File: src/rtl/brightness_pkg.sv
// Shared types and pixel arithmetic for the chunk write-back stage.
// Holds the FSM state encoding, lane geometry and the brightness saturation helper.
// No timing of its own; used combinationally by the write path.
package brightness_pkg;

    typedef enum logic [2:0] {
        S_IDLE,
        S_COLLECT,
        S_WRITE,
        S_NEXT,
        S_DONE
    } wb_state_t;

    localparam int LANE_W  = 16;
    localparam int N_WAVES = 7;

    // Lane is unsigned 16 b, brightness signed 9 b; the 18-bit sum cannot overflow.
    function automatic logic [7:0] sat_pixel(input logic [LANE_W-1:0] lane,
                                             input logic signed [8:0] brightness);
        logic signed [17:0] sum;
        sum = $signed({2'b00, lane}) + $signed({{9{brightness[8]}}, brightness});
        if (sum[17])
            sat_pixel = 8'd0;
        else if (sum > 18'sd255)
            sat_pixel = 8'hFF;
        else
            sat_pixel = sum[7:0];
    endfunction

endpackage

File: src/rtl/deskew_buffer.sv
// 4x4 x 16 b de-skew buffer: wavefront d writes lane r into column d-3+r.
// Write takes effect on the next clock; read port is combinational.
// No flow control; the caller strobes wr_en only on accepted wavefronts.
module deskew_buffer
    import brightness_pkg::*;
(
    input  logic                  clk,
    input  logic                  wr_en,
    input  logic [2:0]            wave,
    input  logic [4*LANE_W-1:0]   wave_data,
    input  logic [1:0]            rd_i,
    input  logic [1:0]            rd_j,
    output logic [LANE_W-1:0]     rd_data
);

    logic [LANE_W-1:0] mem [4][4];

    // Lanes whose diagonal column falls outside the chunk carry padding and are dropped.
    always_ff @(posedge clk) begin
        if (wr_en) begin
            for (int r = 0; r < 4; r++) begin
                for (int c = 0; c < 4; c++) begin
                    if (int'(wave) + r - 3 == c)
                        mem[r][c] <= wave_data[4*LANE_W-1-LANE_W*r -: LANE_W];
                end
            end
        end
    end

    assign rd_data = mem[rd_i][rd_j];

endmodule

File: src/rtl/chunk_writeback.sv
// De-skews 7 wavefronts per 4x4 chunk, applies saturating brightness, writes 16 pixels to RAM.
// Latency: first write the cycle after the 7th accept; 7 accepts + 16 writes + 1 cycle per chunk.
// Backpressure: in_ready is high only while collecting; valid in any other state is ignored.
module chunk_writeback
    import brightness_pkg::*;
#(
    parameter int ADDR_WIDTH  = 6,
    parameter int DATA_WIDTH  = 8,
    parameter int MATRIX_SIZE = 8,
    parameter int CHUNK_SIZE  = 4
) (
    input  logic                  clk,
    input  logic                  reset,
    input  logic                  start,
    input  logic [8:0]            brightness,
    input  logic [63:0]           in_data,
    input  logic                  in_valid,
    output logic                  in_ready,
    output logic                  ram_we,
    output logic [ADDR_WIDTH-1:0] ram_addr,
    output logic [DATA_WIDTH-1:0] ram_wdata,
    output logic                  busy,
    output logic                  done
);

    localparam int                OFF_W    = $clog2(MATRIX_SIZE) + 1;
    localparam logic [OFF_W-1:0]  LAST_OFF = OFF_W'(MATRIX_SIZE - CHUNK_SIZE);
    localparam logic [OFF_W-1:0]  STEP     = OFF_W'(CHUNK_SIZE);

    wb_state_t          state;
    logic [OFF_W-1:0]   row_off;
    logic [OFF_W-1:0]   col_off;
    logic [2:0]         wave_cnt;
    logic [3:0]         pix_cnt;
    logic signed [8:0]  bright_q;

    logic                   accept;
    logic [3:0]             rd_idx;
    logic [LANE_W-1:0]      rd_data;
    logic [ADDR_WIDTH-1:0]  wr_addr;
    logic [DATA_WIDTH-1:0]  wr_data;

    assign accept = (state == S_COLLECT) && in_valid;

    // Outputs are registered, so the buffer is read one pixel ahead of the write cycle.
    assign rd_idx  = (state == S_WRITE) ? pix_cnt + 4'd1 : 4'd0;
    assign wr_addr = ADDR_WIDTH'((int'(row_off) + int'(rd_idx[3:2])) * MATRIX_SIZE
                                + int'(col_off) + int'(rd_idx[1:0]));
    assign wr_data = DATA_WIDTH'(sat_pixel(rd_data, bright_q));

    deskew_buffer u_buf (
        .clk       (clk),
        .wr_en     (accept),
        .wave      (wave_cnt),
        .wave_data (in_data),
        .rd_i      (rd_idx[3:2]),
        .rd_j      (rd_idx[1:0]),
        .rd_data   (rd_data)
    );

    always_ff @(posedge clk) begin
        if (reset) begin
            state     <= S_IDLE;
            row_off   <= '0;
            col_off   <= '0;
            wave_cnt  <= '0;
            pix_cnt   <= '0;
            bright_q  <= '0;
            in_ready  <= 1'b0;
            ram_we    <= 1'b0;
            ram_addr  <= '0;
            ram_wdata <= '0;
            busy      <= 1'b0;
            done      <= 1'b0;
        end else begin
            case (state)
                S_IDLE: begin
                    done <= 1'b0;
                    if (start) begin
                        state    <= S_COLLECT;
                        bright_q <= brightness;
                        row_off  <= '0;
                        col_off  <= '0;
                        wave_cnt <= '0;
                        pix_cnt  <= '0;
                        in_ready <= 1'b1;
                        busy     <= 1'b1;
                    end
                end
                S_COLLECT: begin
                    if (in_valid) begin
                        wave_cnt <= wave_cnt + 3'd1;
                        if (wave_cnt == 3'(N_WAVES - 1)) begin
                            state     <= S_WRITE;
                            in_ready  <= 1'b0;
                            pix_cnt   <= '0;
                            ram_we    <= 1'b1;
                            ram_addr  <= wr_addr;
                            ram_wdata <= wr_data;
                        end
                    end
                end
                S_WRITE: begin
                    if (pix_cnt == 4'd15) begin
                        state  <= S_NEXT;
                        ram_we <= 1'b0;
                    end else begin
                        pix_cnt   <= pix_cnt + 4'd1;
                        ram_addr  <= wr_addr;
                        ram_wdata <= wr_data;
                    end
                end
                S_NEXT: begin
                    wave_cnt <= '0;
                    pix_cnt  <= '0;
                    if (row_off == LAST_OFF && col_off == LAST_OFF) begin
                        state <= S_DONE;
                        done  <= 1'b1;
                    end else begin
                        state    <= S_COLLECT;
                        in_ready <= 1'b1;
                        if (int'(col_off + STEP) >= MATRIX_SIZE) begin
                            col_off <= '0;
                            row_off <= row_off + STEP;
                        end else begin
                            col_off <= col_off + STEP;
                        end
                    end
                end
                S_DONE: begin
                    state <= S_IDLE;
                    done  <= 1'b0;
                    busy  <= 1'b0;
                end
                default: begin
                    state    <= S_IDLE;
                    in_ready <= 1'b0;
                    ram_we   <= 1'b0;
                    busy     <= 1'b0;
                    done     <= 1'b0;
                end
            endcase
        end
    end

endmodule

File: config.mk
export PLATFORM = asap7
export DESIGN_NAME = chunk_writeback
export DESIGN_NICKNAME = d
export VERILOG_FILES = /design/src/rtl/brightness_pkg.sv /design/src/rtl/deskew_buffer.sv /design/src/rtl/chunk_writeback.sv
export SDC_FILE = /design/constraint.sdc
export NUM_CORES = 1
export LEC_CHECK = 0
export ABC_AREA = 0
export ABC_CLOCK_PERIOD_IN_PS = 1160
export BUFFER_PORTS_ARGS = -buffer_cell BUFx2_ASAP7_75t_R
export CORE_UTILIZATION = 55
export CORNER = TC
export DETAILED_ROUTE_END_ITERATION = 12
export PLACE_DENSITY = 0.75
export RECOVER_POWER = 100
export SYNTH_ARGS = -nofsm -noshare
export SYNTH_HDL_FRONTEND = slang
export SYNTH_SLANG_ARGS = --single-unit
File: constraint.sdc
# times in ps, capacitances in fF
create_clock -name clk -period 1160 [get_ports clk]
set_clock_uncertainty 20 [all_clocks]
set_input_delay 232 -clock clk [delete_from_list [all_inputs] [get_ports clk]]
set_output_delay 232 -clock clk [all_outputs]
set_load 2 [all_outputs]
# Word-level counts from Yosys, hierarchy flattened
# Memories as Yosys holds them, arrays and structs flattened.
# Index checks and enable logic that the tools add are counted.
# classes
addsub	16
bitwise_logic	5
muxes	94
n_lt_le_gt_ge	3
reduce_logical	26
n_eq_ne	28
# ops
operator	n
32-bit by 3-bit equality test with 1-bit output, second input constant	6
32-bit logical NOT	4
32-bit by 2-bit equality test with 1-bit output, second input constant	3
32-bit by 3-bit subtractor with 32-bit output, second input constant	3
1-bit two-way mux	56
8-bit two-way mux	5
4-bit two-way mux	9
16-bit binary-select mux with 2-bit select	1
16-bit two-way mux	2
3-bit two-way mux	7
17-bit by 9-bit adder with 18-bit output	1
18-bit by 9-bit greater-than comparator with 1-bit output, second input constant	1
6-bit two-way mux	3
4-bit by 3-bit equality test with 1-bit output, second input constant	4
4-bit one-hot mux with 2 select lines	2
4-bit one-hot mux with 4 select lines	1
8-bit one-hot mux with 2 select lines	1
4-bit AND reduction	4
2-bit inequality test, second input constant	6
3-bit one-hot mux with 4 select lines	1
6-bit one-hot mux with 2 select lines	1
5-bit AND reduction	2
3-bit one-hot mux with 3 select lines	1
3-bit by 2-bit adder with 4-bit output, second input constant	2
31 further kinds	46
# word_totals
ff_bits	45
elab_cells	185
memories	1
out_inout_bits	18
ram_bits	256
# mem_list
name	depth	width	rd	rd_clocked_by_memory_dff	wr	line	source
u_buf.mem	4	64	1	0	4	deskew_buffer.sv:16	logic [LANE_W-1:0] mem [4][4];

# Longest topological paths before layout
# Gate-level depths: netlist of the first run.
# logic_depth
depth_word	13
depth_mapped	19
depth_no_buf	15

# Hierarchy
# A second synthesis of the first run with hierarchy kept.
# hier_totals
cells_unflattened	1681
area_unflattened_um2	213.655
# modules_own_cells
mod	cells_each	area_per_inst_um2	instances
deskew_buffer	1320	169.740	1
chunk_writeback	361	43.915	1

# Worst setup path before layout of the first run
# No wires, ideal clock.
# synth_path
path_type	reg2reg
start	register state[0]
end	register ram_wdata[7]
synth_period_minus_slack_ps	640.0
setup_time_ps	6.8
path_stages_with_launch	19
required_ps	1133.2
setup_slack_ps	520.0
arrival_ps	613.2
cell_sequence	DFFHQNx1 > AND2x2 > BUFx3 > BUFx2 > NAND3x1 > BUFx2 > AO221x1 > OA211x2 > OR3x1 > AO21x1 > INVx1 > FAx1 > AO221x1 > AO211x2 > AND2x2 > AO32x1 > OR5x1 > AO211x2 > OA211x2
# synth_between
elab_chain_len	13
elab_cells_between_ends	21
cone_classes	add/sub (1); order compare (1); eq/ne (5); mux (10); bitwise (1); reduce/logical (2); memory (1)
# synth_rtl
element	line	source
start: declaration	chunk_writeback.sv:30	wb_state_t state;
start signal: assignment	chunk_writeback.sv:63	state <= S_IDLE;
start signal: assignment	chunk_writeback.sv:80	state <= S_COLLECT;
start signal: assignment	chunk_writeback.sv:94	state <= S_WRITE;
3-bit by 2-bit equality test with 1-bit output	chunk_writeback.sv:46, chunk_writeback.sv:76	
4-bit two-way mux	chunk_writeback.sv:46	assign rd_idx = (state == S_WRITE) ? pix_cnt + 4'd1 : 4'd0;
memory read 4 x 64 bit or 2-bit inverter with 3-bit output (tied branches)	n/a	
16-bit binary-select mux with 2-bit select	deskew_buffer.sv:30	assign rd_data = mem[rd_i][rd_j];
16-bit two-way mux (not written as such) (2 in series)	deskew_buffer.sv:30	
17-bit by 9-bit adder with 18-bit output	brightness_pkg.sv:21	sum = $signed({2'b00, lane}) + $signed({{9{brightness[8]}}, brightness});
18-bit by 9-bit greater-than comparator with 1-bit output	brightness_pkg.sv:24	else if (sum > 18'sd255)
8-bit two-way mux	brightness_pkg.sv:24	
8-bit two-way mux	brightness_pkg.sv:22	if (sum[17])
8-bit two-way mux	chunk_writeback.sv:93	if (wave_cnt == 3'(N_WAVES - 1)) begin
8-bit two-way mux	chunk_writeback.sv:91	if (in_valid) begin
8-bit one-hot mux with 2 select lines	chunk_writeback.sv:76	case (state)
end signal: assignment	chunk_writeback.sv:99	ram_wdata <= wr_data;
end signal: assignment	chunk_writeback.sv:110	ram_wdata <= wr_data;
end: declaration	chunk_writeback.sv:21	output logic [DATA_WIDTH-1:0] ram_wdata,
# Several ways; a longest one is shown, not always the timed one. The select of a mux whose other input is x is not followed.
# A chain may end at the register's enable or synchronous reset.

# Worst setup path after layout of the first run
# layout_path
start	register state[1]
end	register ram_wdata[4]
# The elaborated chain is that of the path after synthesis.

==> results of run 1 <==
routing by layer:
metal | vias up | part of all wire | track usage
M1 | 6091 | - | -
M5 | 4 | 0.043 | 0.0366
M7 | - | 0 | 0
M4 | 166 | 0.12 | 0.0344
M2 | 8705 | 0.36 | 0.304
M3 | 1172 | 0.48 | 0.262
M6 | 0 | 0.00056 | 0
tightest hold or removal path: stages (launching register included):
cell and delay, ps:
DFFHQNx1 55, INVx1 9, AND3x1 15
flip-flops by register name, summed over array words and instances, names as in the netlist, 2 cells and up:
name / flops
u_buf.mem: 256
bright_q: 9
ram_wdata: 8
ram_addr: 6
pix_cnt: 4
state: 3
wave_cnt: 3
row_off: 2
cells in the final DEF (no fill, tap or decap), types with 41 or more instances in the layout:
cell type | synthesis | final
INVx1 | 53 | 53
AO221x1 | 41 | 41
AND5x1 | 55 | 55
AND2x2 | 95 | 95
NAND2x1 | 43 | 43
BUFx2 | 138 | 110
NOR2x1 | 275 | 275
OA211x2 | 58 | 58
DFFHQNx1 | 296 | 296
AO21x1 | 355 | 355
final timing paths:
check / end / slack (ps) / depth (start not counted)
setup / recovery: ram_wdata[4] / 190 / 13
hold / removal: row_off[3] / 46 / 2
setup reg to reg: ram_wdata[4] / 190 / 13
hold reg to reg: row_off[3] / 46 / 2
power breakdown:
group	leakage (µW)	total (µW)	switching, µW	internal, µW
clock network	0.0123	257	111	145
registers	0.0648	461	48.6	412
logic	0.130	339	167	171
Yosys cell counts (all sizes together):
cell and instances:
AO21 355, DFFHQN 296, NOR2 275, BUF 151, AND2 95, OA211 58
AND5 55, INV 53, NAND2 43, AO221 41, OR3 34, OA21 32
AND3 31, OAI21 25, AO32 17, AND4 15, AO222 13, XNOR2 12
OA22 11, OAI22 10, OR4 10, AOI21 9, NAND3 8, NOR3 7
AO211 6, AO22 6, OR2 6, XOR2 5, MAJ 4, OR5 4
AOI211 3, AOI22 3, AOI221 2, OA31 2, AO31 1, AO33 1
FA 1, OA222 1, OA33 1
cell families (layout without fill, tap and decap cells):
group	after synthesis	in the layout	synth area share
buf+inv	204	224	0.0628
simple gates	583	583	0.245
xor+xnor	17	17	0.0123
flops	296	296	0.391
fa+ha+maj	5	5	0.00330
compound gates	597	597	0.285
layout make-up:
| cell class | count | area (µm²) |
|---|---|---|
| clock buffer | 58 | 8.95 |
| clock inverter | 4 | 0.335 |
| fill | 2073 | 163 |
| inverter | 53 | 2.32 |
| multi-input combinational | 1202 | 121 |
| sequential | 296 | 86.3 |
| tap | 146 | 4.26 |
| timing repair buffer | 109 | 8.09 |
per-stage QoR:
step / worst slack (ps) / total power, µW / utilization / std cells
CTS: 274 / 1050 / 0.587 / 1867
floorplan: 520 / 761 / - / 1702
global route: 172 / 1080 / 0.586 / 1868
detailed placement: 281 / 805 / 0.564 / 1805
global placement: 293 / 801 / 0.564 / 1805
finish: 190 / 1060 / 0.586 / 1868
==> run metrics, run 1 <==
FP Rows 73; setup violators final 0; DP HPWL about 3700 µm; vias post-DR ~16k; status finished with violations; Power Density between 4000 and 5000 nW/µm²; #FFs+latches synth between 200 and 300; mean area per synthesized cell about 0.13 µm²; I/O pin total 95; Worst EP arrival about 1000 ps; Peak VDD IR 2.11 mV; vias in the first global route between 10k and 15k; # clock sinks 296; cell area after layout 231 µm²; Post-Synthesis Cells between 1.5k and 2k; share of post-route cells with drive strength above 1 0.244; worst slew pin tran between 600 and 700 ps; drt drc 0; max frequency a little over 1 GHz; TritonCTS Buffers 37; CP required between 1000 and 1500 ps; worst-path maximum fanout 44; Post-CTS Resized 0; Die ar. 486 µm²; Nets ~1.8k; IO buf count 94; synth warn 1; Hold Path Origin row_off[3]; slew margin rel. -0.951; Vias/cell 8.64; Setup CP Type reg -> reg; Worst Setup SP state[1]; max_cap viols 1; Hold Crit Class reg -> reg; final worst-path cycle share 0.836; Largest stage delay, worst path between 100 and 150 ps; initial core utilization 0.561; first-pass GRT wire length between 7000 and 8000 µm; largest net degree at the start of global routing just under 100; CP endpoint kind flip-flop; Post-CTS Setup Inserts 0; ANT cells 0; core region area about 390 µm²; Area Growth Syn to Fin 4.56%; fin. max-slew vios 191; Fin. Hold Viols 0; latest clock arrival within the worst-skew pair 102 ps; top post-synthesis cells by area DFFHQNx1 39%, AO21x1 14%, NOR2x1 11%, BUFx2 4.6%, AND2x2 3.8%; Worst-path clk slew around 17 ps; type of origin of the critical path flip-flop; RSZ-0062 raised after global routing no; Syn Std Cell Area 221 µm²; failing checks max-capacitance violations, max-slew violations; Yosys cell types 44; worst flop-to-flop path startpoint state[1]; Synth area leader DFFHQNx1; Initial DRC Count about 500; Tmin final 970 ps; crit path buf inv count 1; final wirelength roughly 5400 µm; htree depth 2; Fin Hold WS 45.5 ps; top-area cell type share of the netlist area 0.391; DRT Pass-1 Iters 4; M4 routed WL ~630 µm; Area after DPL about 220 µm²; total grt overflow 0; post-route ant nets 0; Root Driver BUFx4; crit-path leading delay family simple AND/OR/NAND/NOR gates; static leakage between 0.2 and 0.25 µW; Cell Chain, Critical Path INVx1 > AND3x2 > NAND2x1 > OA211x2 > AO21x1 > OR3x1 > OR4x1 > AO222x2 > OR4x1 > OR5x1 > OR5x1 > AO211x2 > OA211x2; Die Ht around 22 µm; total track usage 0.131; Final GP Congestion ~0.64; hold buffers post-CTS 0; CTS max path bufs 3; Die X-Extent around 22 µm; CTS tree built; drt wl/cell between 2 and 3 µm; syn_nets roughly 1.8k; M3 wire len roughly 2600 µm; slowest cell on the critical path INVx1; Seq/Total Area, Yosys 0.391; M2 WL 1930 µm; TNS Setup 0 ps
No activity file was read; power rests on OpenSTA's default activity.
==> inputs of run 2 (changes only) <==
--- a/config.mk
+++ b/config.mk
@@ -6,7 +6,7 @@
 export NUM_CORES = 1
 export LEC_CHECK = 0
 export ABC_AREA = 0
-export ABC_CLOCK_PERIOD_IN_PS = 1160
+export ABC_CLOCK_PERIOD_IN_PS = 980
 export BUFFER_PORTS_ARGS = -buffer_cell BUFx2_ASAP7_75t_R
 export CORE_UTILIZATION = 55
 export CORNER = TC
==> constraint.sdc (replaced) <==
# times in ps, capacitances in fF
create_clock -name clk -period 980 [get_ports clk]
set_clock_uncertainty 20 [all_clocks]
set_input_delay 196 -clock clk [delete_from_list [all_inputs] [get_ports clk]]
set_output_delay 196 -clock clk [all_outputs]
set_load 2 [all_outputs]
==> run metrics, run 2 (same netlist as run 1, synthesis figures left out) <==
Fin. Hold Viols 0 (unchanged); pre-CTS setup slack 215 ps (was 281 ps); ANT cells 0 (unchanged); htree depth 2 (unchanged); crit path buf inv count 3 (was 1); Initial DRC Count 493 (was 513); Tmin final 851 ps (was 970 ps); slowest cell on the critical path AND4x1 (was INVx1); Final GP Congestion 0.589 (was 0.637); TNS Setup 0 ps (unchanged); Setup CP Type reg -> reg (unchanged); setup violators final 0 (unchanged); worst flop-to-flop path startpoint state[1] (unchanged); Hold Path Origin row_off[3] (unchanged); Hold Crit Class reg -> reg (unchanged); Die Ht 22.0 µm (unchanged); Worst Hold End row_off[3] (unchanged); commonest non-fill, non-tap cell in the layout AO21x1 (unchanged); worst slew pin tran 529 ps (was 624 ps); Final WS setup 129 ps (was 190 ps); Largest stage delay, worst path 164 ps (was 148 ps); Total Power 1250 µW (was 1060 µW); max frequency 1.17 GHz (was 1.03 GHz); final wirelength 5360 µm (about the same); # clock sinks 296 (unchanged); RSZ-0062 raised after global routing no (unchanged); CTS tree built (unchanged); critical path's most frequent cell OA211x2; hold buffers post-CTS 0 (unchanged); number of flip-flops in the largest register 256 (unchanged); fin. max-slew vios 318 (was 191); Hold Path Stages 2 (unchanged); static leakage 0.208 µW (was 0.207 µW); IO buf count 94 (unchanged); vias post-DR 16.1k (about the same); Cell Chain, Critical Path INVx2 > BUFx2 > AND4x1 > AO221x1 > OA211x2 > OR3x1 > AO21x1 > INVx1 > FAx1 > AO221x1 > AOI21x1 > OA211x2 > OR5x1 > OR5x1 > AO211x2 > OA211x2 (was INVx1 > AND3x2 > NAND2x1 > OA211x2 > AO21x1 > OR3x1 > OR4x1 > AO222x2 > OR4x1 > OR5x1 > OR5x1 > AO211x2 > OA211x2); total grt overflow 0 (unchanged); total track usage 0.131 (about the same); drt wl/cell 2.86 µm (was 2.87 µm); share of post-route cells with drive strength above 1 0.246 (was 0.244); Power Density 5410 nW/µm² (was 4570 nW/µm²); Worst-path clk slew 16 ps (was 17 ps); Vias/cell 8.59 (was 8.64); Post-CTS Resized 0 (unchanged); final worst-path cycle share 0.869 (was 0.836); CTS max path bufs 3 (unchanged); max_cap viols 2 (was 1); DRT Pass-1 Iters 4 (unchanged); I/O pin total 95 (unchanged); post-route ant nets 0 (unchanged); most frequent cells in the layout 355 x AO21x1, 296 x DFFHQNx1, 275 x NOR2x1 (unchanged); M4 routed WL 623 µm (was 631 µm); CP endpoint kind flip-flop (unchanged); drt drc 0 (unchanged); Die ar. 486 µm² (unchanged); first-pass GRT wire length 7950 µm (about the same); biggest regs u_buf.mem: 256 flops, bright_q: 9 flops, ram_wdata: 8 flops (unchanged); Peak VDD IR 1.88 mV (was 2.11 mV); M3 wire len 2570 µm (was 2560 µm); latest clock arrival within the worst-skew pair 103 ps (was 102 ps); crit-path leading delay family simple AND/OR/NAND/NOR gates (unchanged); Root Driver BUFx4 (unchanged); Post-CTS Setup Inserts 0 (unchanged); M2 WL 1980 µm (was 1930 µm); reg2reg setup slack 129 ps (was 190 ps); Nets 1782 (was 1777); initial core utilization 0.561 (unchanged); type of origin of the critical path flip-flop (unchanged); status finished with violations (unchanged); core region area 394 µm² (unchanged); Area Growth Syn to Fin 4.78% (was 4.56%); TritonCTS Buffers 37 (unchanged); failing checks max-capacitance violations, max-slew violations (unchanged); FP Rows 73 (unchanged); CP required 1054 ps (was 1232 ps); worst-path maximum fanout 67 (was 44); Biggest register u_buf.mem (unchanged); DP HPWL 3670 µm (was 3650 µm); Worst EP arrival 925 ps (was 1042 ps); largest net degree at the start of global routing 98 (was 97); worst reg2reg path depth 16 (was 13); Die X-Extent 22.0 µm (unchanged); vias in the first global route 14.2k (was 14.1k); Worst R2R End ram_wdata[1] (was ram_wdata[4]); slew margin rel. -0.655 (was -0.951)
==> run 2: changes by cell type in the layout (fill, tap and decap cells not counted) <==
cell	change
INVx6	+1
INVx1	-1
INVx3	-2
BUFx4f	-5
BUFx3	+3
BUFx2	+2
INVx2	+1
BUFx6f	+2
BUFx24	-1
BUFx10	+4
==> run 2: power breakdown <==
part	internal [µW]	switching (µW)
logic	204	199
registers	488	59.8
clock network	171	131
==> run 2: how the worst max path moves through the flow <==
stage | start | to | slack (ps) | cells past startpoint
floorplan | state[0] | ram_wdata[7] | 340 | 18
global route | state[1] | ram_wdata[4] | 107 | 16
finish | state[1] | ram_wdata[1] | 129 | 16
CTS | pix_cnt[0] | ram_wdata[1] | 211 | 13
global placement | pix_cnt[0] | ram_wdata[3] | 222 | 13
detailed placement | pix_cnt[0] | ram_wdata[6] | 215 | 13
==> run 2: final cells by class <==
class | instances | area (µm²)
Multi-Input combinational cell | 1202 | 121
Clock inverter | 3 | 0.306
Sequential cell | 296 | 86.3
Tap cell | 146 | 4.26
Fill cell | 2063 | 162
Inverter | 53 | 2.33
Timing Repair Buffer | 114 | 8.65
Clock buffer | 58 | 8.89
==> run 2: per-stage QoR <==
stage                     cells  utilization  hold WS (ps)  cell area, µm²
after floorplan            1702            -          41.8             221
after global placement     1810        0.565          43.3             223
after detailed placement   1810        0.565          43.2             223
after CTS                  1871        0.589          43.9             232
after global routing       1872        0.588          47.6             231
final                      1872        0.588          44.3             231
==> run 2: metal layers <==
layer  up-vias  part of all wire  global-route usage
M5           0             0.035              0.0324
M1        6100                 -                   -
M3        1142              0.48               0.259
M6           0                 0                   0
M2        8671              0.37               0.308
M7           -                 0                   0
M4         161              0.12              0.0368
==> run 2: worst min-delay path, cell delays in order (launching register included) <==
cell,delay [ps]
DFFHQNx1,54
INVx1,9
AND3x1,15
==> inputs of run 3 (changes only) <==
--- a/config.mk
+++ b/config.mk
@@ -10,7 +10,9 @@
 export BUFFER_PORTS_ARGS = -buffer_cell BUFx2_ASAP7_75t_R
 export CORE_UTILIZATION = 55
 export CORNER = TC
+export CTS_CLUSTER_SIZE = 14
 export DETAILED_ROUTE_END_ITERATION = 12
+export MAX_ROUTING_LAYER = M5
 export PLACE_DENSITY = 0.75
 export RECOVER_POWER = 100
 export SYNTH_ARGS = -nofsm -noshare
==> run metrics, run 3 (same netlist as run 1, synthesis figures left out) <==
status finished with violations (unchanged); failing checks max-capacitance violations, max-slew violations (unchanged); Hold Crit Class reg -> reg (unchanged); DP HPWL 3690 µm (was 3670 µm); drt drc 0 (unchanged); TNS Setup 0 ps (unchanged); Area Growth Syn to Fin 4.71% (was 4.78%); Fin. Hold Viols 0 (unchanged); Area after DPL 222 µm² (was 223 µm²); max_cap viols 1 (was 2); max frequency 1.17 GHz (about the same); Nets 1781 (was 1782); Die ar. 486 µm² (unchanged); drt wl/cell 2.84 µm (was 2.86 µm); Worst Hold End row_off[3] (unchanged); CTS max path bufs 3 (unchanged); FP Rows 73 (unchanged); vias in the first global route 13.9k (was 14.2k); CTS tree built (unchanged); share of post-route cells with drive strength above 1 0.247 (was 0.246); Peak VDD IR 1.74 mV (was 1.88 mV); total grt overflow 0 (unchanged); final core utilization 0.587 (was 0.588); DRT Pass-1 Iters 4 (unchanged); static leakage 0.208 µW (about the same); biggest regs u_buf.mem: 256 flops, bright_q: 9 flops, ram_wdata: 8 flops (unchanged); setup violators final 0 (unchanged); vias post-DR 16.1k (about the same); cell area after layout 231 µm² (about the same); worst reg2reg path depth 16 (unchanged); most frequent cells in the layout 355 x AO21x1, 296 x DFFHQNx1, 275 x NOR2x1 (unchanged); Biggest register u_buf.mem (unchanged); fin. max-slew vios 247 (was 318); worst flop-to-flop path startpoint state[1] (unchanged); first-pass GRT wire length 7910 µm (was 7950 µm); Setup CP Type reg -> reg (unchanged); CP endpoint kind flip-flop (unchanged); Final WS setup 124 ps (was 129 ps); Die Ht 22.0 µm (unchanged); final worst-path cycle share 0.874 (was 0.869); largest net degree at the start of global routing 97 (was 98); Post-CTS Resized 0 (unchanged); Die X-Extent 22.0 µm (unchanged); number of flip-flops in the largest register 256 (unchanged); worst slew pin tran 529 ps (about the same); TritonCTS Buffers 37 (unchanged); FF+latch area 86.3 µm² (unchanged); Worst EP arrival 928 ps (was 925 ps); latest clock arrival within the worst-skew pair 102 ps (was 103 ps); hold buffers post-CTS 0 (unchanged); total track usage 0.169 (was 0.131); Post-CTS Setup Inserts 0 (unchanged); area of the multi-input gates 121 µm² (unchanged); post-route ant nets 0 (unchanged); core region area 394 µm² (unchanged); RSZ-0062 raised after global routing no (unchanged); I/O pin total 95 (unchanged); htree depth 2 (unchanged); reg2reg setup slack 124 ps (was 129 ps); Final GP Congestion 0.686 (was 0.589); slew margin rel. -0.653 (was -0.655); worst-path maximum fanout 67 (unchanged); pre-CTS setup slack 204 ps (was 215 ps); # clock sinks 296 (unchanged); Worst-path clk slew 16 ps (about the same); Root Driver BUFx4 (unchanged); initial core utilization 0.561 (unchanged); Initial DRC Count 592 (was 493); IO buf count 94 (unchanged); final wirelength 5320 µm (was 5360 µm); CP required 1052 ps (was 1054 ps); ANT cells 0 (unchanged); type of origin of the critical path flip-flop (unchanged); Hold Path Stages 2 (unchanged); Worst R2R End ram_wdata[7] (was ram_wdata[1]); commonest non-fill, non-tap cell in the layout AO21x1 (unchanged); Vias/cell 8.59 (about the same); Hold Path Origin row_off[3] (unchanged); Tmin final 856 ps (was 851 ps); fillers 2053 (was 2063); Power Density 5390 nW/µm² (was 5410 nW/µm²)
-- run 3: cell count changes in the layout (fill, tap and decap cells not counted) --
cell / before / now
INVx6: 2 / 0
BUFx4f: 6 / 7
BUFx8: 33 / 32
BUFx24: 1 / 2
BUFx2: 112 / 118
BUFx10: 4 / 0
INVx3: 1 / 2
-- run 3: report_power, final --
part	internal, µW	switching [µW]	leakage [µW]
clock network	169	130	0.0119
logic	203	198	0.131
registers	488	58.4	0.0648
total	860	386	0.208
-- run 3: layer usage --
layer | routed length (µm) | vias up | global-route usage
M1 | - | 6101 | -
M2 | 1960 | 8647 | 0.307
M3 | 2580 | 1186 | 0.262
M4 | 615 | 169 | 0.0350
M5 | 171 | 0 | 0.0262
M6 | 0 | 0 | -
M7 | 0 | - | -
-- run 3: how the worst max path moves through the flow --
stage / to / start / depth (start not counted)
after detailed placement: ram_wdata[0] / state[2] / 14
after CTS: ram_wdata[7] / state[2] / 14
final: ram_wdata[7] / state[1] / 16
after floorplan: ram_wdata[7] / state[0] / 18
after global routing: ram_wdata[7] / state[1] / 16
after global placement: ram_wdata[1] / state[2] / 14
-- run 3: per-stage QoR --
stage	instances	hold slack, ps	total power [µW]
2_1_floorplan	1702	41.8	901
3_3_place_gp	1810	43.5	950
3_5_place_dp	1810	43.1	954
4_1_cts	1874	43.9	1240
5_1_grt	1874	47.2	1280
6_report	1874	44.0	1250
-- run 3: area by class of cell --
cell class / instances / share of cell area
multi-input cells: 1202 / 0.522
flip-flops and latches: 296 / 0.373
clock buffers: 62 / 0.0388
repair buffers: 113 / 0.0371
well taps: 146 / 0.0184
inverters: 53 / 0.0101
clock inverters: 2 / 0.000630
-- run 3: worst max-delay path: stages, from the launching register on --
cell and delay [ps]:
DFFHQNx1 89, INVx2 19, BUFx2 106, AND4x1 166, AO221x1 63, OA211x2 28, OR3x1 19, AO21x1 24
INVx1 19, FAx1 31, AO221x1 38, AOI21x1 14, OA211x2 33, OR5x1 41, OR5x1 47, AO211x2 34
OA211x2 34
